## src/rtl/multicycle_pkg.sv

```systemverilog
// Shared encodings for the multicycle CPU: opcodes, controller states,
// ALU operation codes, datapath mux selects and the opcode classifier.
package multicycle_pkg;

    localparam logic [5:0] OP_ADD  = 6'h20;
    localparam logic [5:0] OP_SUB  = 6'h22;
    localparam logic [5:0] OP_AND  = 6'h24;
    localparam logic [5:0] OP_OR   = 6'h25;
    localparam logic [5:0] OP_SLT  = 6'h2A;
    localparam logic [5:0] OP_ADDI = 6'h08;
    localparam logic [5:0] OP_ANDI = 6'h0C;
    localparam logic [5:0] OP_ORI  = 6'h0D;
    localparam logic [5:0] OP_LW   = 6'h23;
    localparam logic [5:0] OP_SW   = 6'h2B;
    localparam logic [5:0] OP_BNE  = 6'h05;
    localparam logic [5:0] OP_J    = 6'h02;
    localparam logic [5:0] OP_HALT = 6'h3F;

    typedef enum logic [3:0] {
        S_FETCH    = 4'd0,
        S_DECODE   = 4'd1,
        S_EXEC_R   = 4'd2,
        S_EXEC_I   = 4'd3,
        S_WB_R     = 4'd4,
        S_WB_I     = 4'd5,
        S_MEM_ADDR = 4'd6,
        S_MEM_RD   = 4'd7,
        S_MEM_WB   = 4'd8,
        S_MEM_WR   = 4'd9,
        S_BRANCH   = 4'd10,
        S_JUMP     = 4'd11,
        S_HALT     = 4'd12
    } state_e;

    localparam logic [3:0] ALU_AND = 4'd0;
    localparam logic [3:0] ALU_OR  = 4'd1;
    localparam logic [3:0] ALU_ADD = 4'd2;
    localparam logic [3:0] ALU_SUB = 4'd6;
    localparam logic [3:0] ALU_SLT = 4'd7;

    localparam logic [1:0] SRC_A_PC   = 2'd0;
    localparam logic [1:0] SRC_A_REG  = 2'd1;
    localparam logic [1:0] SRC_B_REG  = 2'd0;
    localparam logic [1:0] SRC_B_ONE  = 2'd1;
    localparam logic [1:0] SRC_B_SEXT = 2'd2;
    localparam logic [1:0] SRC_B_ZEXT = 2'd3;

    localparam logic [1:0] PC_SRC_ALU    = 2'd0;
    localparam logic [1:0] PC_SRC_ALUOUT = 2'd1;
    localparam logic [1:0] PC_SRC_IMM    = 2'd2;

    typedef enum logic [2:0] {
        CLS_R, CLS_I, CLS_MEM, CLS_BNE, CLS_J, CLS_HALT, CLS_ILL
    } op_class_e;

    // All datapath strobes and selects driven in one cycle.
    typedef struct packed {
        logic       pc_write;
        logic       branch;
        logic       reg_write;
        logic       mem_to_reg;
        logic       reg_dst;
        logic       iord;
        logic       mem_write;
        logic       ir_write;
        logic [1:0] pc_src;
        logic [1:0] alu_src_a;
        logic [1:0] alu_src_b;
        logic [3:0] alu_control;
        logic       retire;
    } ctrl_t;

    function automatic op_class_e op_class(input logic [5:0] op);
        op_class = CLS_ILL;
        case (op)
            OP_ADD, OP_SUB, OP_AND, OP_OR, OP_SLT: op_class = CLS_R;
            OP_ADDI, OP_ANDI, OP_ORI:              op_class = CLS_I;
            OP_LW, OP_SW:                          op_class = CLS_MEM;
            OP_BNE:                                op_class = CLS_BNE;
            OP_J:                                  op_class = CLS_J;
            OP_HALT:                               op_class = CLS_HALT;
            default:                               op_class = CLS_ILL;
        endcase
    endfunction

endpackage

```

## src/rtl/alu_op_decode.sv

```systemverilog
// Opcode to ALU operation and immediate-extension select, shared by the
// register-register and immediate execute states.
module alu_op_decode
    import multicycle_pkg::*;
(
    input  logic [5:0] opcode,
    output logic [3:0] alu_control,
    output logic       imm_zext
);

    always_comb begin
        alu_control = ALU_ADD;
        imm_zext    = 1'b0;
        case (opcode)
            OP_ADD:  alu_control = ALU_ADD;
            OP_SUB:  alu_control = ALU_SUB;
            OP_AND:  alu_control = ALU_AND;
            OP_OR:   alu_control = ALU_OR;
            OP_SLT:  alu_control = ALU_SLT;
            OP_ADDI: alu_control = ALU_ADD;
            OP_ANDI: begin
                alu_control = ALU_AND;
                imm_zext    = 1'b1;
            end
            OP_ORI: begin
                alu_control = ALU_OR;
                imm_zext    = 1'b1;
            end
            default: alu_control = ALU_ADD;
        endcase
    end

endmodule

```

## src/rtl/multicycle_control.sv

```systemverilog
// Multicycle CPU control sequencer: steps each instruction through
// fetch/decode/execute/memory/write-back and drives all datapath strobes.
module multicycle_control
    import multicycle_pkg::*;
(
    input  logic       Clock,
    input  logic       Reset,
    input  logic       Run,
    input  logic [5:0] opcode,
    output logic       PC_write,
    output logic       Branch,
    output logic       Reg_write,
    output logic       Mem_to_reg,
    output logic       Reg_dst,
    output logic       IorD,
    output logic       Mem_write,
    output logic       IR_write,
    output logic [1:0] PC_src,
    output logic [1:0] ALU_src_a,
    output logic [1:0] ALU_src_b,
    output logic [3:0] ALU_control,
    output logic       retire,
    output logic       halted,
    output logic       illegal,
    output logic [3:0] state_dbg
);

    state_e     state_q, state_d;
    logic       illegal_q, illegal_d;
    ctrl_t      ctrl, ctrl_o;
    logic [3:0] dec_alu;
    logic       dec_zext;

    alu_op_decode u_alu_op_decode (
        .opcode      (opcode),
        .alu_control (dec_alu),
        .imm_zext    (dec_zext)
    );

    // NOTE: state flops use non-blocking assignments so every flop samples pre-edge values.
    always_ff @(posedge Clock or posedge Reset) begin
        if (Reset) begin
            state_q   <= S_FETCH;
            illegal_q <= 1'b0;
        end else begin
            state_q   <= state_d;
            illegal_q <= illegal_d;
        end
    end

    // NOTE: every output gets a default first so no path through the case infers a latch.
    always_comb begin
        state_d   = state_q;
        illegal_d = illegal_q;
        ctrl      = '0;
        case (state_q)
            S_FETCH: begin
                if (Run) begin
                    ctrl.ir_write    = 1'b1;
                    ctrl.pc_write    = 1'b1;
                    ctrl.pc_src      = PC_SRC_ALU;
                    ctrl.alu_src_a   = SRC_A_PC;
                    ctrl.alu_src_b   = SRC_B_ONE;
                    ctrl.alu_control = ALU_ADD;
                    state_d          = S_DECODE;
                end
            end
            S_DECODE: begin
                ctrl.alu_src_a   = SRC_A_PC;
                ctrl.alu_src_b   = SRC_B_SEXT;
                ctrl.alu_control = ALU_ADD;
                case (op_class(opcode))
                    CLS_R:    state_d = S_EXEC_R;
                    CLS_I:    state_d = S_EXEC_I;
                    CLS_MEM:  state_d = S_MEM_ADDR;
                    CLS_BNE:  state_d = S_BRANCH;
                    CLS_J:    state_d = S_JUMP;
                    CLS_HALT: state_d = S_HALT;
                    default: begin
                        state_d   = S_HALT;
                        illegal_d = 1'b1;
                    end
                endcase
            end
            S_EXEC_R: begin
                ctrl.alu_src_a   = SRC_A_REG;
                ctrl.alu_src_b   = SRC_B_REG;
                ctrl.alu_control = dec_alu;
                state_d          = S_WB_R;
            end
            S_EXEC_I: begin
                ctrl.alu_src_a   = SRC_A_REG;
                ctrl.alu_src_b   = dec_zext ? SRC_B_ZEXT : SRC_B_SEXT;
                ctrl.alu_control = dec_alu;
                state_d          = S_WB_I;
            end
            S_WB_R: begin
                ctrl.reg_write = 1'b1;
                ctrl.reg_dst   = 1'b1;
                ctrl.retire    = 1'b1;
                state_d        = S_FETCH;
            end
            S_WB_I: begin
                ctrl.reg_write = 1'b1;
                ctrl.retire    = 1'b1;
                state_d        = S_FETCH;
            end
            S_MEM_ADDR: begin
                ctrl.alu_src_a   = SRC_A_REG;
                ctrl.alu_src_b   = SRC_B_SEXT;
                ctrl.alu_control = ALU_ADD;
                state_d          = (opcode == OP_SW) ? S_MEM_WR : S_MEM_RD;
            end
            S_MEM_RD: begin
                ctrl.iord = 1'b1;
                state_d   = S_MEM_WB;
            end
            S_MEM_WB: begin
                ctrl.reg_write  = 1'b1;
                ctrl.mem_to_reg = 1'b1;
                ctrl.retire     = 1'b1;
                state_d         = S_FETCH;
            end
            S_MEM_WR: begin
                ctrl.iord      = 1'b1;
                ctrl.mem_write = 1'b1;
                ctrl.retire    = 1'b1;
                state_d        = S_FETCH;
            end
            S_BRANCH: begin
                // PC load is further qualified by the datapath's ALU zero flag.
                ctrl.alu_src_a   = SRC_A_REG;
                ctrl.alu_src_b   = SRC_B_REG;
                ctrl.alu_control = ALU_SUB;
                ctrl.branch      = 1'b1;
                ctrl.pc_src      = PC_SRC_ALUOUT;
                ctrl.retire      = 1'b1;
                state_d          = S_FETCH;
            end
            S_JUMP: begin
                ctrl.pc_write = 1'b1;
                ctrl.pc_src   = PC_SRC_IMM;
                ctrl.retire   = 1'b1;
                state_d       = S_FETCH;
            end
            S_HALT:  state_d = S_HALT;
            default: state_d = S_FETCH;
        endcase
    end

    // Reset blanks every strobe combinationally, not just from the next edge.
    assign ctrl_o      = Reset ? '0 : ctrl;
    assign PC_write    = ctrl_o.pc_write;
    assign Branch      = ctrl_o.branch;
    assign Reg_write   = ctrl_o.reg_write;
    assign Mem_to_reg  = ctrl_o.mem_to_reg;
    assign Reg_dst     = ctrl_o.reg_dst;
    assign IorD        = ctrl_o.iord;
    assign Mem_write   = ctrl_o.mem_write;
    assign IR_write    = ctrl_o.ir_write;
    assign PC_src      = ctrl_o.pc_src;
    assign ALU_src_a   = ctrl_o.alu_src_a;
    assign ALU_src_b   = ctrl_o.alu_src_b;
    assign ALU_control = ctrl_o.alu_control;
    assign retire      = ctrl_o.retire;
    assign halted      = !Reset && (state_q == S_HALT);
    assign illegal     = illegal_q;
    assign state_dbg   = state_q;

endmodule

```

## config.mk

```make
export PLATFORM = ihp-sg13g2
export DESIGN_NAME = multicycle_control
export DESIGN_NICKNAME = d
export VERILOG_FILES = /design/src/rtl/multicycle_pkg.sv /design/src/rtl/alu_op_decode.sv /design/src/rtl/multicycle_control.sv
export SDC_FILE = /design/constraint.sdc
export NUM_CORES = 1
export LEC_CHECK = 0
export ABC_CLOCK_PERIOD_IN_PS = 1530
export BUFFER_PORTS_ARGS = -buffer_cell sg13g2_buf_2
export CORE_AREA = 18 18 81 84
export CTS_CLUSTER_SIZE = 5
export DETAILED_ROUTE_END_ITERATION = 10
export DIE_AREA = 0 0 99 102
export SLEW_MARGIN = 25
export SYNTH_ARGS = -nofsm -noshare
export SYNTH_HDL_FRONTEND = slang
export SYNTH_SLANG_ARGS = --single-unit
```

## constraint.sdc

```tcl
create_clock -name Clock -period 1.53 [get_ports Clock]
set_clock_uncertainty 0.1 [all_clocks]
set_input_delay 0.153 -clock Clock [delete_from_list [all_inputs] [get_ports Clock]]
set_output_delay 0.153 -clock Clock [all_outputs]
set_load 0.01 [all_outputs]
```

==> impl_metrics.tcl <==
set metrics [dict create \
    status "finished clean" \
    grt_max_degree 9 \
    crit_start "state_dbg[3]$_DFFE_PP0P_" \
    die_area_mm2 0.0101 \
    fin_cells 162 \
    ios 34 \
    cp-end-kind "output port" \
    place_hpwl_um 3070 \
    cts-hold-fix-buffers 0 \
    drtIter0Drc 70 \
    setup_viol 0 \
    fp-row-count 17 \
    antenna_found_initial 0 \
    yosysTopAreaCell "dfrbpq_1" \
    worstMarginPinSlew_ps 212 \
    synth.distinct_cells 30 \
    fin_util 0.422 \
    h-tree-depth 1 \
    synthCells 128 \
    slew_viol_final 0 \
    power_density_mw_per_mm2 443 \
    overflow 0 \
    synth_top_area_frac 0.157 \
    die_height_um 102 \
    synth-seq-cells 5 \
    grt_pass1_wl_um 5830 \
    die_width_um 99 \
    taps 0 \
    hold_viol 0 \
    hp-class "flip-flop to flip-flop" \
    slew_headroom 0.915 \
    first_global_vias 963 \
    maxCapViolCount 0 \
    fin_area_mm2 0.00169 \
    ir_drop_uv 4310 \
    area_delta_synth_final_pct 8.12 \
    grt_use_total 0.0496 \
    fp.coreArea_mm2 0.00401 \
    ys_seq_area_frac 0.157 \
    root_buffer "buf_2" \
    worst_ep_required_time_ps 1280 \
    crit_type "flip-flop to output port" \
    ys_warn_count 1 \
    drc 0 \
    wirelength_um 3650 \
    wl_per_cell_um 22.5 \
    leakage_uw 0.149 \
    rsz0062_at_grt "no" \
    final_cell_mix "35 x buf_2, 14 x nor2_1, 11 x inv_1, 11 x buf_1" \
    fin_nets 172 \
    drive_gt1_frac 0.247 \
    fin_crit_ps 1400 \
    fmax_ghz 0.712 \
    ctsResizeCount 0 \
    arrival_ps 1150 \
    synth_area_mm2 0.00156 \
    placed_cells 158 \
    clk_path_buf_depth 2 \
    syn-mean-instance-area_um2 12.2 \
    layout_commonest_cell "buf_2" \
    num_vias 997 \
    cts_buffers 3 \
    postCtsSetupBuffers 0 \
    dr.pass1.iters 4 \
    path_clk_slew_ps 40 \
    crit_path_max_fanout 8 \
    reg2reg_from "state_dbg[2]$_DFFE_PP0P_" \
    ant_nets 0 \
    place_congestion 0.486 \
    cts.sinks 5 \
    netlist_top_cells_area "dfrbpq_1 16%, buf_16 8.7%, nor2_1 6.5%" \
    start_kind "flip-flop" \
    timing.hold.ws_ps 188 \
    cts_tree "built" \
    diodes 0 \
    start_util 0.390 \
    min_from "illegal$_DFFE_PP0P_" \
    placedInstanceArea_mm2 0.00166 \
    fin_setup_tns_ps 0 \
    place.port_buffers 31 \
    drv_fanout 0 \
    clock_latency_ps 140 \
    fin_crit_sh 0.918 \
    viasPerCell 6.15 \
]
[registers in the layout (all words and copies together) (netlist names)]
register and cells:
state_dbg 4, illegal 1
[power by group]
part	total [uW]	internal [uW]	switching (uW)
sequential	250	221	28.3
combinational	425	191	234
clock	74.7	40.4	34.1
[final cells by class]
class                           count  area [um2]
Sequential cell                     5         245
Tie cell                            2        14.5
Clock buffer                        3        27.2
Clock inverter                      1        5.44
Inverter                           10        54.4
Multi-Input combinational cell     98         974
Fill cell                         280        2320
Timing Repair Buffer               43         370
[critical path, stage by stage, from the launching register on]
cell and delay, ps:
dfrbpq_1 270, buf_1 190, inv_1 70, nor2_1 160, a21oi_1 110, nor3_1 100
buf_2 110
[worst paths after layout]
kind                            depth (start not counted)                        to  slack, ps
worst max-delay path                                    6                      IorD        130
worst min-delay path                                    1       illegal$_DFFE_PP0P_        190
worst max register to register                          6  state_dbg[2]$_DFFE_PP0P_        420
worst min register to register                          1       illegal$_DFFE_PP0P_        190
max in group asynchronous                               2  state_dbg[1]$_DFFE_PP0P_       1010
min in group asynchronous                               2  state_dbg[3]$_DFFE_PP0P_        300
[cell usage after synthesis]
master     n
a21o_1     5
a21oi_1    6
a221oi_1   5
a22oi_1    1
and3_1     2
buf_1      4
buf_16     3
buf_2      2
buf_4      2
buf_8      3
dfrbpq_1   5
inv_1     10
mux2_1     2
nand2_1    6
nand2_2    1
nand2b_1   7
nand2b_2   2
nand3_1    2
nand4_1    2
nor2_1    14
nor2_2     1
nor2b_1    6
nor2b_2    1
nor3_1     9
nor4_1     9
o21ai_1    8
or2_1      7
or4_1      1
tielo      1
xnor2_1    1
[through the flow]
step	power [uW]	setup slack [ps]
2_1_floorplan	565	500
3_3_place_gp	669	357
3_5_place_dp	678	328
4_1_cts	753	156
5_1_grt	812	15.0
6_report	750	126
[per-layer routing]
metal   part of all wire  wire, um  up-vias  GRT usage
Metal1                 -         -      511          -
Metal5                 0         0        -          0
Metal3              0.45      1650       19     0.0706
Metal4             0.018        67        0          0
Metal2              0.53      1930      467      0.134
[kinds of logic after synthesis]
kind of cell           synth area share
AO/OA/AOI/OAI                     0.175
multiplexers                     0.0232
AND/OR/NAND/NOR                   0.415
XOR/XNOR                        0.00928
flip-flops                        0.157
other                           0.00464
buffers and inverters             0.216
(Power assumes the default switching activity.)
